### src/rtl/l2_input_arbiter.sv
// ---------------------------------------------------------------------------
// l2_input_arbiter
//
// Picks one of N_CH request channels into the L2 pipeline each cycle that
// decode_en is high. Channel 0 has the highest static priority. A per-channel
// age counter stops low-priority channels from starving: a channel that keeps
// losing while eligible becomes urgent after STARVE_MAX lost cycles. Urgent
// channels beat all non-urgent ones. STARVE_MAX = 0 turns the arbiter into a
// plain fixed-priority arbiter.
//
// Ports
//   clk            single clock, rising edge
//   rst            asynchronous active-low reset (clears grant regs and ages)
//   decode_en      arbitration / register-update enable
//   valid[N_CH]    new request per channel
//   replay[N_CH]   stalled request waiting to be replayed per channel
//   block[N_CH]    per-channel inhibit
//   line_addr      packed line addresses, channel i at [i*LINE_W +: LINE_W]
//   ready          combinational accept of a new request
//   replay_ack     combinational accept of a replayed request
//   grant_oh_next  combinational one-hot winner
//   urgent_any     combinational: some channel is urgent
//   grant_vld      registered: a winner was selected
//   grant_oh       registered one-hot winner
//   grant_idx      registered winner index
//   grant_tag      registered winner tag  (line_addr[LINE_W-1:SET_BITS])
//   grant_set      registered winner set  (line_addr[SET_BITS-1:0])
// ---------------------------------------------------------------------------
module l2_input_arbiter #(
    parameter int N_CH       = 4,
    parameter int LINE_W     = 26,
    parameter int SET_BITS   = 8,
    parameter int STARVE_MAX = 7,
    localparam int IDX_W     = (N_CH > 1) ? $clog2(N_CH) : 1,
    localparam int AGE_W     = (STARVE_MAX > 0) ? $clog2(STARVE_MAX + 1) : 1,
    localparam int TAG_W     = LINE_W - SET_BITS
) (
    input  logic                     clk,
    input  logic                     rst,
    input  logic                     decode_en,
    input  logic [N_CH-1:0]          valid,
    input  logic [N_CH-1:0]          replay,
    input  logic [N_CH-1:0]          block,
    input  logic [N_CH*LINE_W-1:0]   line_addr,
    output logic [N_CH-1:0]          ready,
    output logic [N_CH-1:0]          replay_ack,
    output logic [N_CH-1:0]          grant_oh_next,
    output logic                     urgent_any,
    output logic                     grant_vld,
    output logic [N_CH-1:0]          grant_oh,
    output logic [IDX_W-1:0]         grant_idx,
    output logic [TAG_W-1:0]         grant_tag,
    output logic [SET_BITS-1:0]      grant_set
);

    localparam logic             AGING_EN = (STARVE_MAX != 0);
    localparam logic [AGE_W-1:0] AGE_MAX  = AGE_W'(STARVE_MAX);

    logic [N_CH-1:0]     elig;
    logic [N_CH-1:0]     urgent;
    logic                win_vld;
    logic [IDX_W-1:0]    win_idx;
    logic [LINE_W-1:0]   win_addr;

    logic [AGE_W-1:0]    age_q [N_CH];
    logic [AGE_W-1:0]    age_d [N_CH];

    logic                grant_vld_q, grant_vld_d;
    logic [N_CH-1:0]     grant_oh_q,  grant_oh_d;
    logic [IDX_W-1:0]    grant_idx_q, grant_idx_d;
    logic [TAG_W-1:0]    grant_tag_q, grant_tag_d;
    logic [SET_BITS-1:0] grant_set_q, grant_set_d;

    // Stage 0: eligibility, urgency and winner selection (combinational)
    always_comb begin
        elig    = '0;
        urgent  = '0;
        win_vld = 1'b0;
        win_idx = '0;
        for (int i = 0; i < N_CH; i++) begin
            elig[i]   = decode_en & (valid[i] | replay[i]) & ~block[i];
            urgent[i] = elig[i] & AGING_EN & (age_q[i] == AGE_MAX);
        end
        // Scan from the top down so the lowest index is the last to land;
        // the urgent scan runs second so any urgent channel overrides.
        for (int i = N_CH - 1; i >= 0; i--) begin
            if (elig[i]) begin
                win_vld = 1'b1;
                win_idx = IDX_W'(i);
            end
        end
        for (int i = N_CH - 1; i >= 0; i--) begin
            if (urgent[i]) begin
                win_idx = IDX_W'(i);
            end
        end
    end

    always_comb begin
        grant_oh_next = '0;
        win_addr      = '0;
        for (int i = 0; i < N_CH; i++) begin
            grant_oh_next[i] = win_vld & (win_idx == IDX_W'(i));
            if (grant_oh_next[i]) begin
                win_addr = line_addr[i*LINE_W +: LINE_W];
            end
        end
    end

    // A replay on the winning channel is served ahead of a new request.
    assign ready      = grant_oh_next & ~replay;
    assign replay_ack = grant_oh_next & replay;
    assign urgent_any = |urgent;

    // Next-state for grant registers and age counters; everything holds
    // while decode_en is low.
    always_comb begin
        grant_vld_d = grant_vld_q;
        grant_oh_d  = grant_oh_q;
        grant_idx_d = grant_idx_q;
        grant_tag_d = grant_tag_q;
        grant_set_d = grant_set_q;
        for (int i = 0; i < N_CH; i++) begin
            age_d[i] = age_q[i];
        end
        if (decode_en) begin
            // win_idx and win_addr are zero when nothing wins, which makes
            // the no-winner case load all zeros.
            grant_vld_d = win_vld;
            grant_oh_d  = grant_oh_next;
            grant_idx_d = win_idx;
            grant_tag_d = win_addr[LINE_W-1:SET_BITS];
            grant_set_d = win_addr[SET_BITS-1:0];
            for (int i = 0; i < N_CH; i++) begin
                if (!AGING_EN || grant_oh_next[i] || !elig[i]) begin
                    age_d[i] = '0;
                end else if (age_q[i] != AGE_MAX) begin
                    age_d[i] = age_q[i] + 1'b1;
                end
            end
        end
    end

    // Stage 1: grant registers and age counters
    always_ff @(posedge clk or negedge rst) begin
        if (!rst) begin
            grant_vld_q <= 1'b0;
            grant_oh_q  <= '0;
            grant_idx_q <= '0;
            grant_tag_q <= '0;
            grant_set_q <= '0;
            for (int i = 0; i < N_CH; i++) begin
                age_q[i] <= '0;
            end
        end else begin
            grant_vld_q <= grant_vld_d;
            grant_oh_q  <= grant_oh_d;
            grant_idx_q <= grant_idx_d;
            grant_tag_q <= grant_tag_d;
            grant_set_q <= grant_set_d;
            for (int i = 0; i < N_CH; i++) begin
                age_q[i] <= age_d[i];
            end
        end
    end

    assign grant_vld = grant_vld_q;
    assign grant_oh  = grant_oh_q;
    assign grant_idx = grant_idx_q;
    assign grant_tag = grant_tag_q;
    assign grant_set = grant_set_q;

endmodule

### config.mk
export PLATFORM = asap7
export DESIGN_NAME = l2_input_arbiter
export DESIGN_NICKNAME = d
export VERILOG_FILES = /design/src/rtl/l2_input_arbiter.sv
export SDC_FILE = /design/constraint.sdc
export NUM_CORES = 1
export LEC_CHECK = 0
export BUFFER_PORTS_ARGS = -buffer_cell BUFx4_ASAP7_75t_R
export CAP_MARGIN = 20
export CORE_UTILIZATION = 50
export CORNER = WC
export CTS_CLUSTER_SIZE = 40
export DETAILED_ROUTE_END_ITERATION = 12
export PLACE_DENSITY = 0.83
export SKIP_LAST_GASP = 1
export SYNTH_ARGS = -nofsm -noshare
export SYNTH_HDL_FRONTEND = slang
export SYNTH_SLANG_ARGS = --single-unit
export TNS_END_PERCENT = 10
### constraint.sdc
# times in ps, capacitances in fF
create_clock -name clk -period 590 [get_ports clk]
set_input_delay 88.5 -clock clk [delete_from_list [all_inputs] [get_ports clk]]
set_output_delay 88.5 -clock clk [all_outputs]
set_load 0.5 [all_outputs]
* Word-level counts from Yosys, hierarchy flattened
Index checks and enable logic that the tools add are counted.
** Word-level totals
- Input bits :: 119
- Output and inout bits :: 46
- Flip-flop bits (word level) :: 45
** Cells by class
- Reduce and logical (&&, ||, !) cells :: 18
- Eq/ne operators :: 11
- Muxes and demuxes :: 24
- Bitwise logic cells :: 27
- Add/subtract/negate cells :: 4
** Operators by type and width (count)
- 26-bit two-way mux :: 4
- 3-bit two-way mux :: 8
- 1-bit bitwise AND :: 16
- 2-bit two-way mux :: 8
- 3-bit by 1-bit adder with 3-bit output (second input constant) :: 4
- 3-bit == test (second input constant) :: 4
- 3-bit inequality test (second input constant) :: 4
- 4-bit bitwise AND :: 2
- 2-bit AND reduction :: 4
- 2-bit nonzero test :: 4
- 2-bit == test (second input constant) :: 2
- 1-bit logical NOT :: 4
- 1-bit logical OR :: 4
- 1-bit two-way mux :: 4
- 1-bit inverter :: 4
- 4-bit inverter :: 1
- 1-bit bitwise OR :: 4
- 4-bit OR reduction :: 1
- 2-bit by 1-bit == test with 1-bit output (second input constant) :: 1
- 2-bit logical NOT :: 1

* Logic depth before layout (Yosys ltp)
Gate-level depths: netlist (run 1).
- Word-level depth :: 17
- Depth in mapped cells :: 11
- Gate-level depth less buffers :: 8

* Worst setup path after synthesis (run 1)
Ideal clock, no wire load.
- Path type :: register -> output
- Start point :: reg age_q[9] (netlist bit)
- End point :: out replay_ack[0]
- Data arrival time :: 482.4 ps
- Setup slack :: 19.1 ps
- Stages on the path, launching flop included :: 10
- Data required time :: 501.5 ps
- Path buffers :: 2
- Cell sequence :: DFFASRHQNx1 OR3x1 OR4x2 AND2x4 OA21x2 BUFx6f OR3x2 INVx4 BUFx12f AND2x2
** On the way
- Longest elaborated chain between the ends :: 6
** Ends and longest elaborated chain
- start: declaration :: line 65 : logic [AGE_W-1:0] age_q [N_CH];
- start signal: indexed assignment :: line 162 : age_q[i] <= age_d[i];
- 3-bit == test :: line 82 : urgent[i] = elig[i] & AGING_EN & (age_q[i] == AGE_MAX);
- 1-bit bitwise AND :: line 82
- 2-bit two-way mux :: line 93 : if (urgent[i]) begin
- 2-bit logical NOT :: line 103 : grant_oh_next[i] = win_vld & (win_idx == IDX_W'(i));
- 1-bit bitwise AND :: line 103
- named net grant_oh_next[0] :: line 47 : output logic [N_CH-1:0] grant_oh_next,
- 4-bit bitwise AND :: line 112 : assign replay_ack = grant_oh_next & replay;
- end: declaration :: line 46 : output logic [N_CH-1:0] replay_ack,
The timed path passes the listed nets, and every way through them passes these cells.

* Worst setup path in the final report (run 1)
- Start point :: reg age_q[6] (netlist bit)
- End point :: out ready[0]
** On the way
- Longest elaborated chain between the ends :: 7
** Ends and longest elaborated chain
- 3-bit == test :: line 82
- 1-bit bitwise AND :: line 82
- 2-bit two-way mux (2 in a row) :: line 93
- 2-bit logical NOT :: line 103
- 1-bit bitwise AND :: line 103
- 4-bit bitwise AND :: line 111 : assign ready = grant_oh_next & ~replay;
- end: declaration :: line 45 : output logic [N_CH-1:0] ready,
No other way between the ends.

==> flow_metrics.py, run 1 <==
metrics = {
    "final_layout": {
        "drive_gt1_share_pct": 56.3,
        "n_fill_cell": 491,
        "diodes": 0,
        "layout.cells.non_filler": 669,
        "synthToLayoutAreaGrowth_pct": 48.6,
        "final_net_count": 715,
        "mostFrequentLayoutCell": "BUFx4",
        "fin_area_um2": 71.4,
        "most-common-layout-cells": "BUFx4, INVx1, DFFASRHQNx1, TIEHIx1",
    },
    "timing": {
        "report.final.setup_viol": 12,
        "fin_ws_ps": -31.8,
        "clock-skew-final_ps": 9.74,
        "timing.final.crit_share_pct": 105,
        "relSlewSlack_pct": 44.1,
        "timing.fmax_mhz": 1610,
        "hold_viol": 0,
        "layout_min_cycle_time_ps": 622,
        "final_worst_hold_slack_ps": 21.6,
        "grt_setup_unrepaired": "yes",
        "max_slew.worst_pin.slew_ps": 179,
        "final-max-slew-violation-count": 0,
    },
    "detailed_routing": {
        "dr.pass1.iters": 4,
        "postRouteWirelength_um": 1360,
        "detailroute.via_count": 4420,
        "drc": 0,
        "wl_per_cell_um": 2.03,
        "drtIter0Drc": 75,
        "route.detailed.vias_per_inst": 6.61,
        "route.antenna.remaining_nets": 0,
    },
    "placed_design": {
        "hpwlAfterDp_um": 1060,
        "number_of_buffers_added_on_ports": 164,
        "place.detailed.instances": 651,
        "replace_congestion": 0.558,
        "place_area_um2": 69.6,
        "place_ws_ps": 18.9,
    },
    "floorplan": {
        "floorplan.initialDensity_pct": 50.6,
        "core_area_um2": 95.0,
        "fp.dieArea_um2": 139,
        "die-width_um": 11.8,
        "floorplan.io_pins": 165,
        "die_h_um": 11.8,
        "fp-row-count": 36,
    },
    "pwr": {
        "p_per_area_nw_per_um2": 2970,
        "power.static_leakage_nw": 822,
        "ir_drop_mv": 1.04,
    },
    "setup_path": {
        "slowest_stage": "DFFASRHQNx1",
        "minimum_setup_slack_among_reg_to_reg_paths_ps": 25,
        "timing.critical_path.to_type": "output pin",
        "crit_family": "simple AND/OR/NAND/NOR gates",
        "reg2reg_depth": 9,
        "worst_ep_required_time_ps": 501,
        "critPathBufInv": 2,
        "highest_cell_delay_on_the_worst_timing_path_ps": 112,
        "worstSetupPathType": "reg -> out",
        "data_arrival_time_at_the_worst_slack_endpoint_ps": 533,
        "list_of_cells_traversed_by_the_critical_path": "OR3x1 > OR4x2 > AND2x4 > OA21x2 > OR3x2 > BUFx3 > NOR2x1 > BUFx4f",
        "reg2reg_to": "grant_tag[14]",
        "sort_of_element_at_the_start_of_the_critical_path": "flop",
        "timing.rr.start": "age_q[0]",
        "crit_fanout": 3,
    },
    "global_route": {
        "all_layer_gr_usage_pct": 11.8,
        "globalRoute.totalOverflow": 0,
        "grt_start_max_net_pins": 46,
        "number_of_global_route_vias_before_repair": 4384,
        "grt_pass1_wl_um": 2100,
    },
    "yosys": {
        "yosysSeqAreaShare_pct": 35.5,
        "synth.avg_cell_area_um2": 0.133,
        "synth-warning-count": 1,
        "synth_largest_area_cell": "DFFASRHQNx1",
        "synthesis.instances": 360,
        "synth.cell_area_um2": 48.0,
        "synth_area_leaders": "DFFASRHQNx1, OA22x2, AND2x2",
        "postSynthRegisterBits": 45,
        "post_synth_num_cell_types": 35,
        "top_area_cell_type_share_of_the_netlist_area_pct": 35.5,
    },
    "cts": {
        "worstSkewPairLatency_ps": 85,
        "cts-root-to-sink-buffers": 2,
        "clock_h_tree_levels": 2,
        "cts.root.buffer_cell": "BUFx2",
        "cts_made_buffers": 5,
        "clkSinkCount": 45,
        "number_of_buffers_inserted_for_hold_repair_after_clock_tree_synthesis": 0,
        "cts_tree": "built",
        "clk_pin_slew_worst_paths_ps": 66,
    },
    "job": {
        "maxcap_violations": 0,
    },
    "status": {
        "violations": "setup timing",
        "outcome": "finished, violations left",
    },
    "hold_path": {
        "worst_hold_path_type": "in -> async",
    },
}
[synth_stat cells]
cell type and n:
OR3x1 21, OAI22x1 2, AO21x1 16, BUFx3 1, OA31x2 16, AND3x1 22, AND5x1 1, AOI211x1 2
AOI21x1 5, OR3x2 1, OR4x2 2, AND4x1 2, AO221x1 10, BUFx12f 1, OR4x1 2, NOR3x1 1
OAI21x1 4, OA211x2 5, AO22x1 3, INVx4 1, OA21x2 16, NAND2x1 5, TIEHIx1 1, BUFx6f 1
DFFASRHQNx1 45, INVx1 50, AND2x4 1, AO32x1 1, OR5x1 1, NOR2x1 27, AO211x2 1, OR2x2 3
AND2x2 40, OA22x2 26, BUFx2 24
[routing by layer]
layer,track usage [%],wire (um),up-vias
M1,-,-,1674
M2,25.9,455,2316
M3,23.6,618,357
M4,5.21,208,71
M5,3.34,74,2
M6,0,0,0
M7,0,0,-
[stage by stage]
step	utilization (%)	setup TNS [ps]	total power, mW
floorplan	-	0	0.130
global route	75.1	-502	0.219
CTS	74.9	-307	0.212
global placement	73.3	0	0.174
detailed placement	73.3	0	0.175
finish	75.1	-279	0.212
[cells by family (layout without fill, tap and decap cells)]
family	Yosys count	count (layout)	synth area share (%)
compound gates	107	107	30.8
buf+inv	78	271	9.41
flops	45	45	35.5
other cells	1	45	0.0911
simple gates	129	129	24.2
[repair_timing]
action | CTS | global route
gates resized for setup | 7 | 3
endpoints found under the setup margin | 12 | 12
pin swaps | 6 | 5
setup buffers | 8 | 3
[registers in the layout (all words and copies together), names as in the netlist]
name and count:
grant_tag 18, grant_set 8, age_q 12, grant_oh 4, grant_vld 1, grant_idx 2
[power by group]
group	internal (mW)	total [mW]	switching, mW	leakage, nW
Clock	0.0132	0.0365	0.0233	10.0
Combinational	0.0616	0.100	0.0381	707
Sequential	0.0692	0.0747	0.00532	106
Total	0.144	0.212	0.0668	822
[how the worst max path moves through the flow]
stage,from,end,slack [ps],depth (start not counted)
floorplan,age_q[9],replay_ack[0],19,9
global placement,decode_en,ready[0],21,9
detailed placement,decode_en,ready[0],19,9
CTS,age_q[11],ready[0],-32,8
global route,age_q[0],grant_oh_next[1],-50,8
finish,age_q[6],ready[0],-32,8
[final cells by class]
type | instances | area, um^2 | area share (%)
tie cells | 45 | 1.97 | 2.76
well taps | 72 | 2.10 | 2.94
repair buffers | 212 | 20.7 | 29.0
flip-flops and latches | 45 | 17.1 | 23.9
inverters | 51 | 2.29 | 3.21
clock buffers | 7 | 0.612 | 0.858
multi-input cells | 236 | 26.6 | 37.3
clock inverters | 1 | 0.0729 | 0.102
[worst reg2reg max path, stage by stage, from the launching register on]
cell and delay, ps:
DFFASRHQNx1 110, OR2x2 47, OR5x1 79, AO22x2 49, AOI211x1 39, BUFx3 45, BUFx2 33, BUFx2 51
OA31x2 58, OA22x2 33
No activity file was read; power rests on OpenSTA's default activity.
==> inputs of run 2 (changes only) <==
Settings changed: SKIP_LAST_GASP 1 to default, SLEW_MARGIN from default to 20.
==> run 2 against run 1 <==
Compared with the run above:
- the flow still finishes with violations (setup timing)
- clock skew about the same
- global-route usage about the same
- critical endpoint unchanged
- first-iteration DRC count down 9.3%
- die area unchanged
- register-to-register slack about the same
- non-clock buffer count down 2
- largest cell class unchanged
- via count up 1.0%
==> flow_metrics.py, run 2 (synthesized netlist as in run 1, its figures left out) <==
metrics = {
    "placed_design": {
        "place_area_um2": 69.6,
        "place_ws_ps": 18.9,
        "hpwlAfterDp_um": 1060,
        "replace_congestion": 0.558,
        "number_of_buffers_added_on_ports": 164,
    },
    "timing": {
        "sum_neg_setup_slack_ps": -204,
        "layout_min_cycle_time_ps": 620,
        "hold_viol": 0,
        "max_slew.worst_pin.slew_ps": 176,
        "relSlewSlack_pct": 45.0,
        "timing.fmax_mhz": 1610,
        "fin_ws_ps": -29.7,
        "timing.final.crit_share_pct": 105,
        "clock-skew-final_ps": 9.77,
        "final-max-slew-violation-count": 0,
        "report.final.setup_viol": 11,
        "grt_setup_unrepaired": "yes",
    },
    "job": {
        "maxcap_violations": 0,
    },
    "setup_path": {
        "worst_ep_required_time_ps": 501,
        "timing.critical_path.to_type": "output pin",
        "reg2reg_to": "grant_tag[14]",
        "sort_of_element_at_the_start_of_the_critical_path": "flop",
        "data_arrival_time_at_the_worst_slack_endpoint_ps": 531,
        "worst_setup_path_startpoint": "age_q[11]",
        "minimum_setup_slack_among_reg_to_reg_paths_ps": 25,
        "crit_path_end": "ready[0]",
        "timing.rr.start": "age_q[6]",
        "reg2reg_depth": 9,
        "crit_fanout": 3,
        "worstSetupPathType": "reg -> out",
    },
    "global_route": {
        "number_of_global_route_vias_before_repair": 4389,
        "grt_start_max_net_pins": 46,
        "grt_pass1_wl_um": 2100,
        "all_layer_gr_usage_pct": 11.8,
        "globalRoute.totalOverflow": 0,
    },
    "final_layout": {
        "most-common-layout-cells": "BUFx4, INVx1, DFFASRHQNx1, TIEHIx1, AND2x2",
        "n_fill_cell": 495,
        "fin_area_um2": 71.6,
        "diodes": 0,
        "drive_gt1_share_pct": 56.5,
        "synthToLayoutAreaGrowth_pct": 49.1,
        "final_net_count": 713,
        "largest_register_ffs": 18,
        "mostFrequentLayoutCell": "BUFx4",
    },
    "pwr": {
        "power_switching_share_pct": 31.5,
        "seq_power_share_pct": 35.1,
        "power.static_leakage_nw": 835,
        "p_per_area_nw_per_um2": 2970,
        "ir_drop_mv": 1.04,
        "clockPowerShare_pct": 17.1,
        "total_power_uw": 213,
        "part_of_the_power_in_combinational_logic_pct": 47.8,
        "cellInternalPower_uw": 145,
        "net-switching-power_uw": 67.0,
    },
    "cts": {
        "cts.root.buffer_cell": "BUFx2",
        "cts_tree": "built",
        "clock_h_tree_levels": 2,
        "worstSkewPairLatency_ps": 85,
        "number_of_buffers_inserted_for_hold_repair_after_clock_tree_synthesis": 0,
        "cts-root-to-sink-buffers": 2,
        "clk_pin_slew_worst_paths_ps": 64,
        "cts_made_buffers": 5,
        "clkSinkCount": 45,
    },
    "floorplan": {
        "floorplan.io_pins": 165,
        "die-width_um": 11.8,
        "fp.dieArea_um2": 139,
        "fp-row-count": 36,
        "floorplan.initialDensity_pct": 50.6,
        "core_area_um2": 95.0,
        "die_h_um": 11.8,
    },
    "detailed_routing": {
        "route.antenna.remaining_nets": 0,
        "wl_per_cell_um": 2.03,
        "drc": 0,
        "detailroute.via_count": 4465,
        "postRouteWirelength_um": 1360,
        "drtIter0Drc": 68,
        "route.detailed.vias_per_inst": 6.69,
        "dr.pass1.iters": 4,
    },
    "hold_path": {
        "worst_hold_path_type": "in -> async",
    },
    "status": {
        "violations": "setup timing",
        "outcome": "finished, violations left",
    },
}
run 2: per-layer routing:
layer | track usage, % | part of all wire (%) | routed length (um)
M7 | 0 | 0 | 0
M6 | 0 | 0 | 0
M5 | 3.34 | 5.2 | 70
M4 | 5.21 | 15 | 207
M3 | 23.6 | 46 | 619
M2 | 26.0 | 34 | 458
run 2: worst max-delay path, cell delays in order (launching register included):
cell and delay, ps:
DFFASRHQNx1 109, OR3x1 50, OR4x2 77, AND2x4 37, OA21x2 29, OR3x2 66, BUFx3 35, NOR2x1 16
BUFx4f 26
run 2: layout make-up:
type | instances | area (um^2) | area share, %
Clock inverter | 1 | 0.0729 | 0.102
Sequential cell | 45 | 17.1 | 23.8
Clock buffer | 7 | 0.612 | 0.855
Multi-Input combinational cell | 236 | 26.7 | 37.2
Timing Repair Buffer | 210 | 20.8 | 29.1
Tap cell | 72 | 2.10 | 2.93
Inverter | 51 | 2.32 | 3.24
Tie cell | 45 | 1.97 | 2.75
run 2: timing repair:
item,in CTS,in global routing
pin swaps,8,2
endpoints found under the setup margin,12,12
resized for setup,24,3
setup buffers,8,0
run 2: how the worst min path moves through the flow:
| stage | slack (ps) | end | startpoint |
|---|---|---|---|
| after floorplan | 60 | age_q[0] | rst |
| after global placement | 98 | age_q[5] | age_q[5] |
| after detailed placement | 98 | age_q[5] | age_q[5] |
| after CTS | 26 | grant_tag[6] | rst |
| after global routing | 25 | grant_tag[1] | rst |
| final | 23 | grant_tag[6] | rst |
run 2: metrics by stage:
step	cells	hold slack, ps	util [%]
6_report	667	22.9	75.4
5_1_grt	667	25.3	75.4
4_1_cts	667	26.2	75.3
3_5_place_dp	651	98.4	73.3
3_3_place_gp	651	97.9	73.3
2_1_floorplan	404	60.3	-
run 2: power by group through the flow:
stage	combinational (mW)	clock, mW	sequential (mW)
finish	0.102	0.0364	0.0747
global route	0.106	0.0385	0.0753
CTS	0.101	0.0368	0.0746
detailed placement	0.0986	0	0.0765
global placement	0.0975	0	0.0764
floorplan	0.0531	0	0.0767
==> inputs of run 3 (changes only) <==
--- a/config.mk
+++ b/config.mk
@@ -10,6 +10,7 @@
 export CORE_UTILIZATION = 50
 export CORNER = WC
-export CTS_CLUSTER_SIZE = 40
+export CTS_CLUSTER_SIZE = 25
 export DETAILED_ROUTE_END_ITERATION = 12
+export GPL_TIMING_DRIVEN = 0
 export PLACE_DENSITY = 0.83
 export SLEW_MARGIN = 20
==> constraint.sdc (replaced) <==
# times in ps, capacitances in fF
create_clock -name clk -period 590 [get_ports clk]
set_input_delay 118 -clock clk [delete_from_list [all_inputs] [get_ports clk]]
set_output_delay 118 -clock clk [all_outputs]
set_load 0.5 [all_outputs]
==> run 3 against run 2 <==
Compared with the run above:
- the run still ends with setup timing unresolved
- global-route usage is 0.097 points higher
- die area stayed put
- clock power hardly changed
- via count is 1.6% higher
- setup slack worse by 47 ps
- power is 1.6% higher
- register-to-register slack worse by 26 ps
- non-clock buffer count is 15 higher
- critical endpoint is now ready[1]
- largest cell class unchanged
- largest power group unchanged
==> flow_metrics.py, run 3 (synthesized netlist as in run 1, its figures left out) <==
metrics = {
    "status": {
        "outcome": "finished, violations left",
        "violations": "setup timing",
    },
    "global_route": {
        "number_of_global_route_vias_before_repair": 4444,
        "grt_start_max_net_pins": 46,
        "globalRoute.totalOverflow": 0,
        "grt_pass1_wl_um": 2120,
        "all_layer_gr_usage_pct": 11.9,
    },
    "hold_path": {
        "worst_hold_path_type": "in -> async",
    },
    "setup_path": {
        "reg2reg_depth": 10,
        "timing.critical_path.to_type": "output pin",
        "data_arrival_time_at_the_worst_slack_endpoint_ps": 548,
        "minimum_setup_slack_among_reg_to_reg_paths_ps": -1,
        "sort_of_element_at_the_start_of_the_critical_path": "flop",
        "reg2reg_to": "grant_tag[5]",
        "timing.rr.start": "age_q[9]",
        "crit_fanout": 4,
        "worst_ep_required_time_ps": 472,
        "worstSetupPathType": "reg -> out",
    },
    "detailed_routing": {
        "drc": 0,
        "route.detailed.vias_per_inst": 6.65,
        "wl_per_cell_um": 2.03,
        "route.antenna.remaining_nets": 0,
        "drtIter0Drc": 76,
        "dr.pass1.iters": 4,
        "detailroute.via_count": 4538,
        "postRouteWirelength_um": 1380,
    },
    "timing": {
        "report.final.setup_viol": 15,
        "hold_viol": 0,
        "relSlewSlack_pct": 46.4,
        "timing.fmax_mhz": 1500,
        "timing.final.crit_share_pct": 113,
        "final-max-slew-violation-count": 0,
        "layout_min_cycle_time_ps": 666,
        "clock-skew-final_ps": 9.16,
        "fin_ws_ps": -76.4,
        "max_slew.worst_pin.slew_ps": 172,
        "grt_setup_unrepaired": "yes",
    },
    "final_layout": {
        "footprint_of_the_flip_flops_and_latches_um2": 17.1,
        "mostFrequentLayoutCell": "BUFx4",
        "largest_register_ffs": 18,
        "diodes": 0,
        "layout.cells.non_filler": 682,
        "final_net_count": 728,
        "multi_input_area_um2": 26.7,
        "n_fill_cell": 500,
        "most-common-layout-cells": "BUFx4, BUFx2, INVx1",
        "synthToLayoutAreaGrowth_pct": 52.8,
        "drive_gt1_share_pct": 57.9,
    },
    "cts": {
        "cts_tree": "built",
        "clock_h_tree_levels": 2,
        "worstSkewPairLatency_ps": 85,
        "cts.root.buffer_cell": "BUFx2",
        "number_of_buffers_inserted_for_hold_repair_after_clock_tree_synthesis": 0,
        "clkSinkCount": 45,
        "clk_pin_slew_worst_paths_ps": 67,
        "cts-root-to-sink-buffers": 2,
        "cts_made_buffers": 5,
    },
    "pwr": {
        "power.static_leakage_nw": 874,
        "p_per_area_nw_per_um2": 2940,
        "ir_drop_mv": 1.17,
    },
    "floorplan": {
        "die_h_um": 11.8,
        "core_area_um2": 95.0,
        "floorplan.io_pins": 165,
        "die-width_um": 11.8,
        "fp-row-count": 36,
        "floorplan.initialDensity_pct": 50.6,
        "fp.dieArea_um2": 139,
    },
    "job": {
        "maxcap_violations": 0,
    },
    "placed_design": {
        "number_of_buffers_added_on_ports": 164,
        "place_ws_ps": -91.5,
        "replace_congestion": 0.549,
        "place.detailed.instances": 640,
        "hpwlAfterDp_um": 1040,
    },
}
run 3: changes by cell type in the layout (fill, tap and decap cells not counted), moves of 2 or more:
cell	before	now
BUFx2	35	52
BUFx3	12	4
BUFx6f	9	16
BUFx4	157	154
NOR2x1	27	25
NOR2x2	0	2
run 3: what timing repair did:
item / in CTS / in global routing
setup buffers: 30 / 8
endpoints found under the setup margin: 15 / 25
endpoints found under the hold margin: 0 / 0
resized for setup: 45 / 8
pin swaps: 13 / 9
run 3: final cells by class:
type | instances | share of cell area (%)
tie | 45 | 2.68
timing repair buffer | 201 | 27.4
clock buffer | 7 | 0.835
tap | 72 | 2.86
inverter | 51 | 3.22
sequential | 45 | 23.3
multi-input combinational | 236 | 36.4
buffer | 24 | 3.28
clock inverter | 1 | 0.0994
run 3: worst max-delay path, stage by stage (launching register included):
cell,delay (ps)
DFFASRHQNx1,110
OR2x2,44
OR5x1,75
AO22x2,47
AOI211x1,53
NAND2x1,33
BUFx6f,39
BUFx12f,26
NOR2x2,13
BUFx6f,22
run 3: power breakdown:
group / switching [mW] / internal [mW] / total [mW]
clock network: 0.0233 / 0.0132 / 0.0365
registers: 0.00545 / 0.0692 / 0.0748
logic: 0.0394 / 0.0645 / 0.105
run 3: worst max path at each step:
stage | from | endpoint | slack, ps | depth (start not counted)
2_1_floorplan | age_q[9] | replay_ack[0] | -3 | 9
3_3_place_gp | decode_en | replay_ack[0] | -91 | 11
3_5_place_dp | decode_en | replay_ack[0] | -91 | 11
4_1_cts | age_q[10] | ready[0] | -75 | 8
5_1_grt | age_q[8] | ready[1] | -88 | 9
6_report | age_q[1] | ready[1] | -76 | 9
run 3: metrics by stage:
stage | utilization [%] | power [mW] | TNS (ps) | hold slack, ps | instance area [um^2]
2_1_floorplan | - | 0.130 | -3.48 | 89.8 | 50.0
3_3_place_gp | 72.5 | 0.173 | -747 | 97.6 | 68.9
4_1_cts | 76.4 | 0.215 | -770 | 56.5 | 72.6
6_report | 77.2 | 0.216 | -763 | 51.0 | 73.4
5_1_grt | 77.2 | 0.223 | -977 | 49.5 | 73.4
3_5_place_dp | 72.5 | 0.174 | -760 | 98.8 | 68.9
run 3: metal layers:
layer	vias to the layer above	wire length, um	global-route usage (%)
M7	-	0	0
M6	0	0	0
M5	0	71	3.34
M4	78	214	5.79
M3	370	646	24.5
M2	2390	449	24.8
M1	1700	-	-
